===== config.mk =====
export PLATFORM = ihp-sg13g2
export DESIGN_NAME = ext_irq_ctrl
export DESIGN_NICKNAME = d
export VERILOG_FILES = /design/src/rtl/ext_irq_ctrl_pkg.sv /design/src/rtl/ext_irq_ctrl_debounce.sv /design/src/rtl/ext_irq_ctrl.sv
export SDC_FILE = /design/constraint.sdc
export NUM_CORES = 1
export LEC_CHECK = 0
export BUFFER_PORTS_ARGS = -buffer_cell sg13g2_buf_4
export CORE_UTILIZATION = 45
export DETAILED_ROUTE_END_ITERATION = 12
export PLACE_DENSITY = 0.69
export SLEW_MARGIN = 40
export SYNTH_ARGS = -nofsm -noshare
export SYNTH_HDL_FRONTEND = slang
export SYNTH_HIERARCHICAL = 1
export SYNTH_SLANG_ARGS = --single-unit

===== constraint.sdc =====
create_clock -name CLK100MHZ -period 1.5 [get_ports CLK100MHZ]
set_clock_uncertainty 0.15 [all_clocks]
set_input_delay 0.3 -clock CLK100MHZ [delete_from_list [all_inputs] [get_ports CLK100MHZ]]
set_output_delay 0.3 -clock CLK100MHZ [all_outputs]
set_load 0.01 [all_outputs]

===== src/rtl/ext_irq_ctrl_pkg.sv =====
// Shared encodings for the external interrupt controller: channel mode
// values, the service FSM state type and the per-channel event function.
package ext_irq_pkg;

  localparam logic [1:0] MODE_RISE  = 2'b00;
  localparam logic [1:0] MODE_FALL  = 2'b01;
  localparam logic [1:0] MODE_BOTH  = 2'b10;
  localparam logic [1:0] MODE_LEVEL = 2'b11;

  typedef enum logic {
    ST_IDLE    = 1'b0,
    ST_SERVICE = 1'b1
  } irq_state_e;

  // Event for one channel given its filtered level now and one cycle ago.
  function automatic logic edge_event(input logic [1:0] mode,
                                      input logic       cur,
                                      input logic       prev);
    case (mode)
      MODE_RISE: return cur & ~prev;
      MODE_FALL: return ~cur & prev;
      MODE_BOTH: return cur ^ prev;
      default:   return cur;
    endcase
  endfunction

endpackage


===== src/rtl/ext_irq_ctrl_debounce.sv =====
// Single-channel front end: two-flop synchroniser, debounce counter and
// filtered level. The level only changes after DEBOUNCE_CYCLES consecutive
// synced samples that disagree with it.
module irq_debounce #(
  parameter int DEBOUNCE_CYCLES = 16
) (
  input  logic clk,
  input  logic rst_n,
  input  logic raw,
  output logic level
);

  localparam int CW = $clog2(DEBOUNCE_CYCLES + 1);
  localparam logic [CW-1:0] TC = CW'(DEBOUNCE_CYCLES - 1);

  logic          sync1;
  logic          sync2;
  logic [CW-1:0] cnt;

  // Metastability synchroniser for the asynchronous board input.
  always_ff @(posedge clk or negedge rst_n) begin
    if (!rst_n) begin
      sync1 <= 1'b0;
      sync2 <= 1'b0;
    end else begin
      sync1 <= raw;
      sync2 <= sync1;
    end
  end

  // Count disagreeing samples; any agreement restarts the count.
  always_ff @(posedge clk or negedge rst_n) begin
    if (!rst_n) begin
      cnt   <= '0;
      level <= 1'b0;
    end else if (sync2 == level) begin
      cnt <= '0;
    end else if (cnt == TC) begin
      level <= ~level;
      cnt   <= '0;
    end else begin
      cnt <= cnt + CW'(1);
    end
  end

endmodule


===== src/rtl/ext_irq_ctrl.sv =====
// External interrupt front end: per-channel debounce, edge/level event
// detection, pending latch, lowest-index priority and claim/complete FSM.
// Optional macro EXT_IRQ_CTRL_OVF_EN adds the sticky per-channel ovf_o flags.
//
// state      | meaning
// ST_IDLE    | irq_o follows enabled pending bits, claim_i is accepted
// ST_SERVICE | a claim is outstanding, irq_o held low until complete_i
module ext_irq_ctrl
  import ext_irq_pkg::*;
#(
  parameter int CHANNELS        = 4,
  parameter int DEBOUNCE_CYCLES = 16,
  parameter int ID_W            = (CHANNELS > 1) ? $clog2(CHANNELS) : 1
) (
  input  logic                  CLK100MHZ,
  input  logic                  CPU_RESETN,
  input  logic [CHANNELS-1:0]   irq_in,
  input  logic [2*CHANNELS-1:0] mode_i,
  input  logic [CHANNELS-1:0]   enable_i,
  output logic                  irq_o,
  input  logic                  claim_i,
  output logic                  claim_valid_o,
  output logic [ID_W-1:0]       claim_id_o,
  input  logic                  complete_i,
  output logic [CHANNELS-1:0]   pending_o
`ifdef EXT_IRQ_CTRL_OVF_EN
  ,
  output logic [CHANNELS-1:0]   ovf_o
`endif
);

  logic [1:0]          rst_pipe;
  logic                rst_n;
  logic [CHANNELS-1:0] level;
  logic [CHANNELS-1:0] level_d;
  logic [CHANNELS-1:0] evt_q;
  logic [CHANNELS-1:0] pending;
  logic [CHANNELS-1:0] active;
  logic [CHANNELS-1:0] clr;
  logic [ID_W-1:0]     winner;
  irq_state_e          state;
  irq_state_e          state_nxt;
  logic                irq;
  logic                accept;
  logic                spurious;

  // Reset asserts immediately and releases two clocks after CPU_RESETN rises.
  always_ff @(posedge CLK100MHZ or negedge CPU_RESETN) begin
    if (!CPU_RESETN) rst_pipe <= '0;
    else             rst_pipe <= {rst_pipe[0], 1'b1};
  end
  assign rst_n = rst_pipe[1];

  for (genvar g = 0; g < CHANNELS; g++) begin : g_deb
    irq_debounce #(.DEBOUNCE_CYCLES(DEBOUNCE_CYCLES)) u_deb (
      .clk   (CLK100MHZ),
      .rst_n (rst_n),
      .raw   (irq_in[g]),
      .level (level[g])
    );
  end

  // Registered event detection against the delayed filtered level.
  always_ff @(posedge CLK100MHZ or negedge rst_n) begin
    if (!rst_n) begin
      level_d <= '0;
      evt_q   <= '0;
    end else begin
      level_d <= level;
      for (int i = 0; i < CHANNELS; i++)
        evt_q[i] <= edge_event(mode_i[2*i +: 2], level[i], level_d[i]);
    end
  end

  assign active = pending & enable_i;

  // Lowest enabled pending index wins.
  always_comb begin
    winner = '0;
    for (int i = CHANNELS - 1; i >= 0; i--)
      if (active[i]) winner = ID_W'(i);
  end

  // Next state, request output and claim decode.
  always_comb begin
    state_nxt = state;
    irq       = 1'b0;
    accept    = 1'b0;
    spurious  = 1'b0;
    case (state)
      ST_IDLE: begin
        irq = |active;
        if (claim_i) begin
          if (irq) begin
            accept    = 1'b1;
            state_nxt = ST_SERVICE;
          end else begin
            spurious = 1'b1;
          end
        end
      end
      ST_SERVICE: if (complete_i) state_nxt = ST_IDLE;
      default:    state_nxt = ST_IDLE;
    endcase
  end

  // Claim clears only the winning bit.
  always_comb begin
    clr = '0;
    if (accept) clr[winner] = 1'b1;
  end

  // State register, pending latch (set wins over clear) and claim outputs.
  always_ff @(posedge CLK100MHZ or negedge rst_n) begin
    if (!rst_n) begin
      state         <= ST_IDLE;
      pending       <= '0;
      claim_valid_o <= 1'b0;
      claim_id_o    <= '0;
    end else begin
      state         <= state_nxt;
      pending       <= (pending & ~clr) | (evt_q & enable_i);
      claim_valid_o <= accept | spurious;
      if (accept)        claim_id_o <= winner;
      else if (spurious) claim_id_o <= '0;
    end
  end

  assign irq_o     = irq;
  assign pending_o = pending;

`ifdef EXT_IRQ_CTRL_OVF_EN
  logic [CHANNELS-1:0] ovf_set;
  logic [CHANNELS-1:0] ovf_ret;

  // Overflow: enabled edge event landing on an already pending bit.
  always_comb begin
    ovf_set = '0;
    ovf_ret = '0;
    for (int i = 0; i < CHANNELS; i++)
      ovf_set[i] = evt_q[i] & enable_i[i] & pending[i] &
                   (mode_i[2*i +: 2] != MODE_LEVEL);
    if (state == ST_SERVICE && complete_i) ovf_ret[claim_id_o] = 1'b1;
  end

  // Sticky flags, retired with the claim they belong to.
  always_ff @(posedge CLK100MHZ or negedge rst_n) begin
    if (!rst_n) ovf_o <= '0;
    else        ovf_o <= (ovf_o & ~ovf_ret) | ovf_set;
  end
`endif

endmodule


**Word-level counts from Yosys, hierarchy flattened**

Index checks and enable logic that the tools add are counted.

- $add $sub $neg: 4
- Bitwise gates (word level): 31
- Order comparisons: 2
- Reduce and logical (&&, ||, !) cells: 11
- Muxes and demuxes: 30
- Equal/unequal tests: 16

Operator list:

| cell | count |
|---|---|
| $mux W5 | 8 |
| $add A5 B1 Y5 const B | 4 |
| $eq A5 B4 Y1 const B | 4 |
| $not A1 Y1 | 13 |
| $and A4 B4 Y4 | 3 |
| $mux W2 | 6 |
| $pmux W1 S3 | 4 |
| $mux W1 | 9 |
| $and A1 B1 Y1 | 8 |
| $eq A2 B1 Y1 const B | 4 |
| $eq A2 B2 Y1 const B | 4 |
| $logic_not A2 Y1 | 4 |
| $reduce_and A2 Y1 | 4 |
| $eq A1 B1 Y1 | 4 |
| $mux W4 | 1 |
| $not A4 Y4 | 1 |
| $or A4 B4 Y4 | 1 |
| $reduce_or A4 Y1 | 1 |
| $xor A1 B1 Y1 | 4 |
| $lt A2 B3 Y1 const B | 1 |
| $demux W1 S2 | 1 |
| $ge A2 B1 Y1 const B | 1 |
| $pmux W1 S2 | 1 |
| $reduce_bool A2 Y1 | 1 |
| other kinds (2) | 2 |

- Output and inout bits: 8
- Register bits after elaboration: 50

**Depth between registers and ports, before layout**

Gate-level depths: netlist (run 1).

- Depth after elaboration: 13
- Gate-level depth with buffers: 4
- Depth with buffers taken out: 4

**By module**

The synthesis (run 1) kept the hierarchy.

Modules (own cells, without submodules):

| module | instances | area each (um2) | seq. area each (um2) | cells an instance |
|---|---|---|---|---|
| irq_debounce | 4 | 553.4 | 391.9 | 23 |
| ext_irq_ctrl | 1 | 1505.7 | 881.8 | 88 |

**Worst setup path after synthesis (run 1)**

Ideal clock, no wire load.

- Path type: input -> output
- Start: in enable_i[0]
- End: out irq_o
- Required time: 1.050 ns
- Setup slack: 0.514 ns
- Path buffers: 0
- Stages: 3
- Arrival: 0.536 ns
- Cell sequence: a22oi_1 -> and2_1 -> nor2_1

- Longest elaborated chain between the ends: 3

RTL lines:

| element | line | source |
|---|---|---|
| from (decl) | ext_irq_ctrl.sv:19 | `input logic [CHANNELS-1:0] enable_i,` |
| $and A4 B4 Y4 | ext_irq_ctrl.sv:75 | `assign active = pending & enable_i;` |
| $reduce_or A4 Y1 | ext_irq_ctrl.sv:92 | `irq = \|active;` |
| $mux W1 | ext_irq_ctrl.sv:90 | `case (state)` |
| to (decl) | ext_irq_ctrl.sv:20 | `output logic irq_o,` |

No other way between the ends.

**Final worst setup path (run 1)**

- Start: reg pending[2], in the netlist pending_o[2]
- End: out irq_o

- Longest elaborated chain between the ends: 3

RTL lines:

| element | line | source |
|---|---|---|
| from (decl) | ext_irq_ctrl.sv:37 | `logic [CHANNELS-1:0] pending;` |
| from (signal assigned) | ext_irq_ctrl.sv:122 | `pending <= (pending & ~clr) \| (evt_q & enable_i);` |
| $and A4 B4 Y4 | ext_irq_ctrl.sv:75 |  |
| $reduce_or A4 Y1 | ext_irq_ctrl.sv:92 |  |
| $mux W1 | ext_irq_ctrl.sv:90 |  |

No other way between the ends.

==> run metrics, run 1 <==
commonest cells in the synthesized netlist=dfrbpq_1 (50), nor2_1 (29), and2_1 (16), nand2_1 (10); # hold bufs at CTS=4; Worst Hold Class=reg -> reg; CP Launch Type=register; cts bufs inserted=9; Pins Over Slew Limit=0; VDD IR max=0.004001 V; num tapcells=0; DRC Markers=0; Cell Area, Synth=around 3700 um^2; cts repair resizes=0; unrepaired setup endpoints after global routing=no; clk sinks=50; Core Box Area=between 7000 and 8000 um^2; TNS Setup=0 ns; Worst Setup End Kind=output pin; Syn Inst Count=180; clk slew on worst S/H paths=roughly 0.050 ns; # IOs=28; Max Cap Viol=0; worst setup margin=roughly 0.2 ns; Final Cycle Share=between 80% and 90%; CP Data Required Time=between 1 and 1.5 ns; Skew-Pair Late Insertion Delay=around 0.23 ns; DR WL/cell=20.12 um; Post-CTS Repair Setup Buffers=0; gr ovfl total=0; CP arrival=0.85 ns; Final min period=approximately 1.3 ns; Rows=23; share of cells above drive strength 1=a little under a fifth; Cell Chain, Critical Path=a22oi_1 -> and2_1 -> nor2_1 -> buf_4; post-DP HPWL=3.599 mm; max incr delay on CP=about 0.24 ns; slowest CP cell=dfrbpq_1; Max Freq=between 700 and 800 MHz; Die H=approximately 130 um; register area share after synthesis=between 60% and 70%; Port Buffers=27; Filler cells=approximately 420; remaining antenna violation count=0; GRT Total Usage=4.712%; Layout Nets=251; multi-input combinational cell area=approximately 1200 um^2; chip width=between 100 and 150 um; Initial Util=approximately 47%; H-tree levels=3; CTS Root Cell=buf_4; PD cells=around 560 nW/um^2; setup violators final=0; ys flop type=dfrbpq_1; post-synthesis net count=200; Worst Tran Pin Value=about 0.22 ns; vias after detailed routing=approximately 1300; top cell type by total area after synthesis=dfrbpq_1; FF+latch count, synth=50; Crit Path Category=reg -> out; die area=roughly 16000 um^2; Rel. slew slack=between 90% and 100%; Routability Congestion=about 0.45; pin count of the biggest net entering global routing=9; drt pass-1 iters=4; average cell area after synthesis=approximately 21 um^2; diodes inserted=0; Yosys warnings=7; vias in the first global route=about 1400; status=finished, final reports clean; Final Hold Vio Count=0; max-fanout violation count=0; first-pass GRT wire length=between 8 and 9 mm; Routed WL=4.728 mm; clock buffer depth=2; Reg area=2449 um^2; routed vias/inst=approximately 5.6; post-synthesis cell type count=21; ranking of synthesized cells by area=dfrbpq_1 (66%), nor2_1 (5.7%), and2_1 (3.9%), xnor2_1 (3.1%), xor2_1 (3.1%); TritonCTS clock tree=built; most numerous cell in the Yosys netlist=dfrbpq_1; total power=about 2.5 mW; drt first-iter violations=approximately 110; layout overhead on the synthesized area=18.49%; initial antenna violation count=0; cell leakage power=approximately 240 nW; Register-to-Register Setup Slack=between 0.5 and 0.6 ns; Crit Path Max Fanout=6; area share of the largest cell type after synthesis=65.86%; pre-CTS setup slack=around 0.33 ns
[worst paths after layout]
check,startpoint,end,cells past startpoint
max,pending_o[2]$_DFF_PN0_,irq_o,4
min,rst_pipe[0]$_DFF_PN0_,rst_pipe[1]$_DFF_PN0_,0
max reg2reg,g_deb[2].u_deb/cnt[0]$_DFF_PN0_,g_deb[2].u_deb/level$_DFFE_PN0P_,3
min reg2reg,rst_pipe[0]$_DFF_PN0_,rst_pipe[1]$_DFF_PN0_,0
max in group asynchronous,rst_pipe[1]$_DFF_PN0_,g_deb[1].u_deb/cnt[0]$_DFF_PN0_,2
min in group asynchronous,CPU_RESETN,rst_pipe[1]$_DFF_PN0_,1
[flip-flops by register name, summed over array words and instances, names as in the netlist]
register           flops
level_d                4
claim_id_o             2
g_deb.u_deb/cnt       20
g_deb.u_deb/sync1      4
g_deb.u_deb/level      4
claim_valid_o          1
state                  1
g_deb.u_deb/sync2      4
evt_q                  4
rst_pipe               2
pending_o              4
[placed cells by master (no fill, tap or decap)]
cell type	Yosys	routed
dfrbpq_1	50	50
buf_4	0	36
nor2_1	29	29
and2_1	16	16
inv_1	5	11
nand2_1	10	10
a21oi_1	8	8
xnor2_1	8	8
xor2_1	8	8
buf_1	0	8
a22oi_1	7	7
o21ai_1	7	7
nand3_1	6	6
mux2_1	5	5
nor2b_1	5	5
nand4_1	4	4
nor2_2	4	4
dlygate4sd3_1	0	4
a21o_1	3	3
nand2b_2	1	1
inv_4	1	1
and3_1	1	1
nand2b_1	1	1
buf_2	0	1
tiehi	1	1
[area by class of cell]
type / instances / area share [%]
inverter: 6 / 0.8646
clock buffer: 9 / 2.964
timing repair buffer: 40 / 11.90
tie: 1 / 0.1647
clock inverter: 6 / 0.7410
multi-input combinational: 123 / 27.79
sequential: 50 / 55.58
[stage by stage]
| stage | instance area, um^2 | utilization [%] | hold slack [ns] | std cells |
|---|---|---|---|---|
| after global placement | 4179 | 53.26 | 0.03383 | 216 |
| after CTS | 4407 | 56.17 | 0.04743 | 235 |
| final | 4407 | 56.17 | 0.04646 | 235 |
| after global routing | 4407 | 56.17 | 0.05254 | 235 |
| after detailed placement | 4179 | 53.26 | 0.03422 | 216 |
| after floorplan | 3720 | - | 0.03358 | 180 |
[metal layers]
metal / vias to the layer above / routed length, um / global-route usage [%]
Metal1: 743 / - / -
Metal2: 560 / 2677 / 12.44
Metal4: 0 / 10 / 0
Metal3: 6 / 2040 / 7.075
Metal5: - / 0 / 0
[report_power, final]
part	internal [mW]	switching, mW
registers	1.83	0.0223
clock network	0.233	0.279
logic	0.0580	0.0484
total	2.12	0.349
[worst max-delay path, delay by kind of cell, from the launching register on]
kind / cells / cell delay (ns)
flip-flops: 1 / 0.24
AO/OA/AOI/OAI: 1 / 0.10
buffers and inverters: 1 / 0.11
AND/OR/NAND/NOR: 2 / 0.17
[cell families (layout without fill, tap and decap cells)]
logic type      count (synthesis)  in the layout  synth area share [%]
simple gates                   77             77                 17.51
flops                          50             50                 65.86
compound gates                 25             25                 6.725
xor+xnor                       16             16                 6.244
buf+inv                         6             61                 1.024
mux                             5              5                 2.439
other cells                     1              1                0.1951
Note: power is estimated with default switching activity, not from simulation.
==> inputs of run 2 (changes only) <==
--- a/config.mk
+++ b/config.mk
@@ -8,9 +8,10 @@
 export BUFFER_PORTS_ARGS = -buffer_cell sg13g2_buf_4
 export CORE_UTILIZATION = 45
 export DETAILED_ROUTE_END_ITERATION = 12
-export PLACE_DENSITY = 0.69
+export PLACE_DENSITY = 0.72
 export SLEW_MARGIN = 40
 export SYNTH_ARGS = -nofsm -noshare
 export SYNTH_HDL_FRONTEND = slang
 export SYNTH_HIERARCHICAL = 1
 export SYNTH_SLANG_ARGS = --single-unit
+export TNS_END_PERCENT = 1
==> constraint.sdc (replaced) <==
create_clock -name CLK100MHZ -period 1.1 [get_ports CLK100MHZ]
set_clock_uncertainty 0.15 [all_clocks]
set_input_delay 0.22 -clock CLK100MHZ [delete_from_list [all_inputs] [get_ports CLK100MHZ]]
set_output_delay 0.22 -clock CLK100MHZ [all_outputs]
set_load 0.01 [all_outputs]
==> run metrics, run 2 (same netlist as run 1, synthesis figures left out) <==
most common cell after layout, fill and taps aside=dfrbpq_1 (unchanged); Sw Pwr=0.4691 mW (was 0.3493 mW); num tapcells=0 (unchanged); Final min period=roughly 1.1 ns; post-DP HPWL=3.502 mm (was 3.599 mm); initial antenna violation count=0 (unchanged); cts bufs inserted=9 (unchanged); violated checks=setup timing; clk sinks=50 (unchanged); share of cells above drive strength 1=21.49% (was 18.30%); Clock Power Share=20.4% (was 20.7%); first-pass GRT wire length=8.107 mm (was 8.222 mm); PD cells=748.1 nW/um^2 (was 561.4 nW/um^2); H-tree levels=3 (unchanged); DRC Markers=0 (unchanged); Initial Util=47.41% (unchanged); Port Buffers=27 (unchanged); Worst Hold Class=in -> reg (was reg -> reg); Die H=125.9 um (unchanged); total power=3.377 mW (was 2.474 mW); Rel. slew slack=91.84% (was 91.13%); gr ovfl total=0 (unchanged); vias in the first global route=1421 (was 1394); Switching Share=13.89% (was 14.12%); die area=15850 um^2 (unchanged); GRT Total Usage=4.647% (was 4.712%); CP Data Required Time=0.73 ns (was 1.05 ns); VDD IR max=0.005029 V (was 0.004001 V); diodes inserted=0 (unchanged); most frequent cells in the layout=dfrbpq_1 (45), buf_4 (37), nor2_1 (28) (was dfrbpq_1 (50), buf_4 (36), nor2_1 (29)); multi-input combinational cell area=1228 um^2 (was 1225 um^2); Int Pwr=2.908 mW (was 2.125 mW); Flop pwr share=75.1% (was 75.0%); chip width=125.9 um (unchanged); Core Box Area=7845 um^2 (unchanged); Finished Core Util=57.54% (was 56.17%); Filler cells=420 (was 423); TritonCTS clock tree=built (unchanged); Routability Congestion=0.4564 (was 0.4517); pin count of the biggest net entering global routing=9 (unchanged); Pins Over Slew Limit=0 (unchanged); CP Launch Type=register (unchanged); remaining antenna violation count=0 (unchanged); top sig layer=Metal4 (unchanged); register with the most flip-flops=g_deb.u_deb/cnt (unchanged); Final Hold Vio Count=0 (unchanged); Metal4 WL=5 um (was 10 um); DR WL Metal3=2.020 mm (was 2.040 mm); clock buffer depth=2 (unchanged); layout overhead on the synthesized area=21.37% (was 18.49%); routed vias/inst=5.376 (was 5.570); max-fanout violation count=0 (unchanged); Routed WL=4.755 mm (was 4.728 mm); Rows=23 (unchanged); Worst Setup End Kind=output pin (unchanged); Layout Nets=258 (was 251); Gate power share=4.5% (was 4.3%); vias after detailed routing=1301 (was 1309); Register-to-Register Path Depth=4 (was 3); # IOs=28 (unchanged); Crit Path Category=reg -> out (unchanged); Crit Path Max Fanout=2 (was 6); dpl cells=215 (was 216); drt first-iter violations=32 (was 109); Max Freq=slightly below 900 MHz; Skew-Pair Late Insertion Delay=0.23 ns (about the same); max reg flops=20 (unchanged); cell leakage power=234.7 nW (was 238.7 nW); unrepaired setup endpoints after global routing=yes (was no); worst hold stages=3 (was 0); post-route insts no fill=242 (was 235); Worst Tran Pin Value=0.2046 ns (was 0.2225 ns); drt pass-1 iters=4 (unchanged); Max Cap Viol=0 (unchanged); wire length on Metal2=2.729 mm (was 2.677 mm); DR WL/cell=19.65 um (was 20.12 um); CTS Root Cell=buf_4 (unchanged); clk slew on worst S/H paths=0.04 ns (was 0.05 ns); Final Cycle Share=101.7%; setup violators final=1 (was 0); status=finished with violations (was finished, final reports clean); Reg area=2459 um^2 (was 2449 um^2); worst setup margin=-0.01831 ns (was 0.2033 ns); CP arrival=0.75 ns (was 0.85 ns)
==> run 2: timing repair <==
action / 4_1_cts / 5_1_grt
endpoints found under the setup margin: 1 / 1
pin swaps: 2 / 2
setup buffers: 5 / 1
hold buffers: 4 / 2
hold endpoints to repair: 4 / 3
gates resized for setup: 5 / 0
==> run 2: per-layer routing <==
layer	up-vias	global-route usage, %
Metal2	544	11.93
Metal1	755	-
Metal4	0	0
Metal5	-	0
Metal3	2	7.233
==> run 2: cell type report <==
| class | instances | area share (%) |
|---|---|---|
| sequential | 50 | 54.46 |
| multi-input combinational | 123 | 27.21 |
| timing repair buffer | 47 | 13.71 |
| clock buffer | 9 | 2.894 |
| inverter | 6 | 0.8441 |
| clock inverter | 6 | 0.7235 |
| tie | 1 | 0.1608 |
==> run 2: critical path: stages (launching register included) <==
cell and delay, ns:
dfrbpq_2 0.19, a22oi_1 0.09, and2_1 0.13, nor2_2 0.04
buf_4 0.08
==> run 2: power by group through the flow <==
stage	Combinational (mW)	Clock, mW	Sequential (mW)
after floorplan	0.0526	0	2.57
after global placement	0.135	0	2.56
after detailed placement	0.138	0	2.57
after CTS	0.149	0.726	2.53
after global routing	0.169	0.799	2.54
final	0.153	0.689	2.53
==> run 2: path summary, 6_finish.rpt <==
| kind | endpoint | slack (ns) | start |
|---|---|---|---|
| min in group asynchronous | g_deb[2].u_deb/cnt[2]$_DFF_PN0_ | 0.23 | rst_pipe[1]$_DFF_PN0_ |
| worst min-delay path | evt_q[1]$_DFF_PN0_ | 0.02 | mode_i[3] |
| worst max register to register | pending_o[2]$_DFF_PN0_ | 0.17 | state$_DFF_PN0_ |
| worst max-delay path | irq_o | -0.02 | pending_o[0]$_DFF_PN0_ |
| worst min register to register | g_deb[1].u_deb/sync2$_DFF_PN0_ | 0.05 | g_deb[1].u_deb/sync1$_DFF_PN0_ |
| max in group asynchronous | g_deb[0].u_deb/cnt[0]$_DFF_PN0_ | 0.24 | rst_pipe[1]$_DFF_PN0_ |
==> run 2: through the flow <==
stage               hold slack, ns  setup TNS (ns)  area [um^2]  setup WS (ns)
detailed placement         0.03422               0         4199        0.08943
CTS                      0.0009846        -0.02747         4474       -0.02747
global route              0.006706        -0.08379         4514       -0.08379
global placement           0.03408               0         4199         0.1136
floorplan                  0.03357               0         3721         0.1750
finish                     0.01865        -0.01831         4514       -0.01831
==> inputs of run 3 (changes only) <==
--- a/config.mk
+++ b/config.mk
@@ -7,8 +7,10 @@
 export LEC_CHECK = 0
 export BUFFER_PORTS_ARGS = -buffer_cell sg13g2_buf_4
 export CORE_UTILIZATION = 45
+export CTS_BUF_LIST = sg13g2_buf_8
 export DETAILED_ROUTE_END_ITERATION = 12
 export PLACE_DENSITY = 0.72
+export SETUP_SLACK_MARGIN = 0.02
 export SLEW_MARGIN = 40
 export SYNTH_ARGS = -nofsm -noshare
 export SYNTH_HDL_FRONTEND = slang
==> run metrics, run 3 (same netlist as run 1, synthesis figures left out) <==
drt first-iter violations=32 (unchanged); Crit Path Max Fanout=2 (unchanged); worst setup margin=0.04158 ns (was -0.01831 ns); hold wc startpoint=g_deb[1].u_deb/sync1$_DFF_PN0_ (was mode_i[3]); DRC Markers=0 (unchanged); Rows=23 (unchanged); Finished Core Util=58.35% (was 57.54%); post-route cell area=4578 um^2 (was 4514 um^2); Initial Util=47.41% (unchanged); max-fanout violation count=0 (unchanged); TritonCTS clock tree=built (unchanged); GRT Total Usage=4.815% (was 4.647%); CP Data Required Time=0.73 ns (about the same); Hold Path Sink=g_deb[1].u_deb/sync2$_DFF_PN0_ (was evt_q[1]$_DFF_PN0_); DR WL/cell=19.85 um (was 19.65 um); reg2reg end=pending_o[3]$_DFF_PN0_ (was pending_o[2]$_DFF_PN0_); drt pass-1 iters=4 (unchanged); Crit Path Category=reg -> out (unchanged); remaining antenna violation count=0 (unchanged); vias in the first global route=1440 (was 1421); Final min period=1.058 ns (was 1.118 ns); Skew-Pair Late Insertion Delay=0.17 ns (was 0.23 ns); vias after detailed routing=1309 (was 1301); Final Hold Vio Count=0 (unchanged); cts bufs inserted=9 (unchanged); placed cell area=4199 um^2 (unchanged); Pins Over Slew Limit=0 (unchanged); Max Cap Viol=0 (unchanged); Core Box Area=7845 um^2 (unchanged); clock buffer depth=2 (unchanged); die area=15850 um^2 (unchanged); setup violators final=0 (was 1); PD cells=816.1 nW/um^2 (was 748.1 nW/um^2); Max Freq=944.8 MHz (was 894.2 MHz); Worst Setup End Kind=output pin (unchanged); Port Buffers=27 (unchanged); CP Launch Type=register (unchanged); diodes inserted=0 (unchanged); status=finished, final reports clean (was finished with violations); initial antenna violation count=0 (unchanged); routed vias/inst=5.432 (was 5.376); CP arrival=0.69 ns (was 0.75 ns); Routed WL=4.783 mm (was 4.755 mm); pin count of the biggest net entering global routing=9 (unchanged); Register-to-Register Setup Slack=0.11 ns (was 0.17 ns); most frequent cells in the layout=dfrbpq_1 (45), nor2_1 (28), buf_4 (28) (was dfrbpq_1 (45), buf_4 (37), nor2_1 (28)); layout overhead on the synthesized area=23.07% (was 21.37%); clk slew on worst S/H paths=0.03 ns (was 0.04 ns); worst hold stages=0 (was 3); R2R Path Start=pending_o[0]$_DFF_PN0_ (was state$_DFF_PN0_); Layout Nets=257 (was 258); CTS Root Cell=buf_8 (was buf_4); Register-to-Register Path Depth=7 (was 4); share of cells above drive strength 1=22.41% (was 21.49%); unrepaired setup endpoints after global routing=yes (unchanged); pre-CTS setup slack=0.08943 ns (unchanged); register with the most flip-flops=g_deb.u_deb/cnt (unchanged); max reg flops=20 (unchanged); Filler cells=410 (was 420); cell leakage power=234.2 nW (was 234.7 nW); VDD IR max=0.004583 V (was 0.005029 V); # IOs=28 (unchanged); num tapcells=0 (unchanged); Worst Tran Pin Value=0.2110 ns (was 0.2046 ns); gr ovfl total=0 (unchanged); clk sinks=50 (unchanged); Rel. slew slack=91.59% (was 91.84%); post-DP HPWL=3.502 mm (unchanged); Die H=125.9 um (unchanged); Routability Congestion=0.4564 (unchanged); Worst Hold Class=reg -> reg (was in -> reg); first-pass GRT wire length=8.272 mm (was 8.107 mm); H-tree levels=3 (unchanged); Final Cycle Share=96.22% (was 101.7%); chip width=125.9 um (unchanged); most common cell after layout, fill and taps aside=dfrbpq_1 (unchanged)
-- run 3: cell types whose count changed in the layout (fill, tap and decap cells not counted) --
cell / before / now
buf_4: 37 / 28
buf_8: 1 / 10
dlygate4sd3_1: 6 / 4
a21oi_1: 8 / 7
a21oi_2: 0 / 1
buf_2: 2 / 3
-- run 3: critical path: stages (launching register included) --
cell      delay (ns)
dfrbpq_2        0.18
a22oi_1         0.10
and2_1          0.12
nor2_2          0.03
buf_4           0.08
-- run 3: final cells by class --
class	count	area (um^2)	share of cell area, %
clock buffer	9	212.3	4.637
tie	1	7.258	0.1585
timing repair buffer	46	595.1	13.00
multi-input combinational	123	1234	26.95
sequential	50	2459	53.71
inverter	6	38.10	0.8323
clock inverter	6	32.66	0.7134
-- run 3: what timing repair did --
action                                  CTS  global route
pin swaps                                 2             3
setup buffers                             9             0
gates resized for setup                   5             2
hold buffers                              4             0
endpoints found under the hold margin     4             0
endpoints found under the setup margin    1             2
-- run 3: worst max path at each step --
stage	start	end	slack [ns]	depth (start not counted)
2_1_floorplan	rst_pipe[1]$_DFF_PN0_	claim_id_o[0]$_DFFE_PN0P_	0.17	0
3_3_place_gp	enable_i[0]	irq_o	0.11	5
3_5_place_dp	enable_i[0]	irq_o	0.09	5
4_1_cts	pending_o[0]$_DFF_PN0_	irq_o	0.04	4
5_1_grt	pending_o[0]$_DFF_PN0_	irq_o	-0.03	4
6_report	pending_o[0]$_DFF_PN0_	irq_o	0.04	4
-- run 3: power by group --
part           internal (mW)  switching (mW)  total, mW
combinational         0.0840          0.0650      0.149
sequential              2.51          0.0319       2.54
clock                  0.617           0.424       1.04
total                   3.21           0.521       3.74
-- run 3: routing by layer --
layer	track usage (%)	wire, um
Metal2	13.01	2782
Metal3	7.007	2000
Metal4	0	0
Metal5	0	0
-- run 3: per-stage QoR --
stage / TNS (ns) / total power, mW / hold WS (ns) / std cells
2_1_floorplan: 0 / 2.624 / 0.03357 / 180
3_3_place_gp: 0 / 2.700 / 0.03408 / 215
3_5_place_dp: 0 / 2.705 / 0.03422 / 215
4_1_cts: 0 / 3.772 / 0.04120 / 243
5_1_grt: -0.03296 / 3.866 / 0.04276 / 241
6_report: 0 / 3.736 / 0.04078 / 241
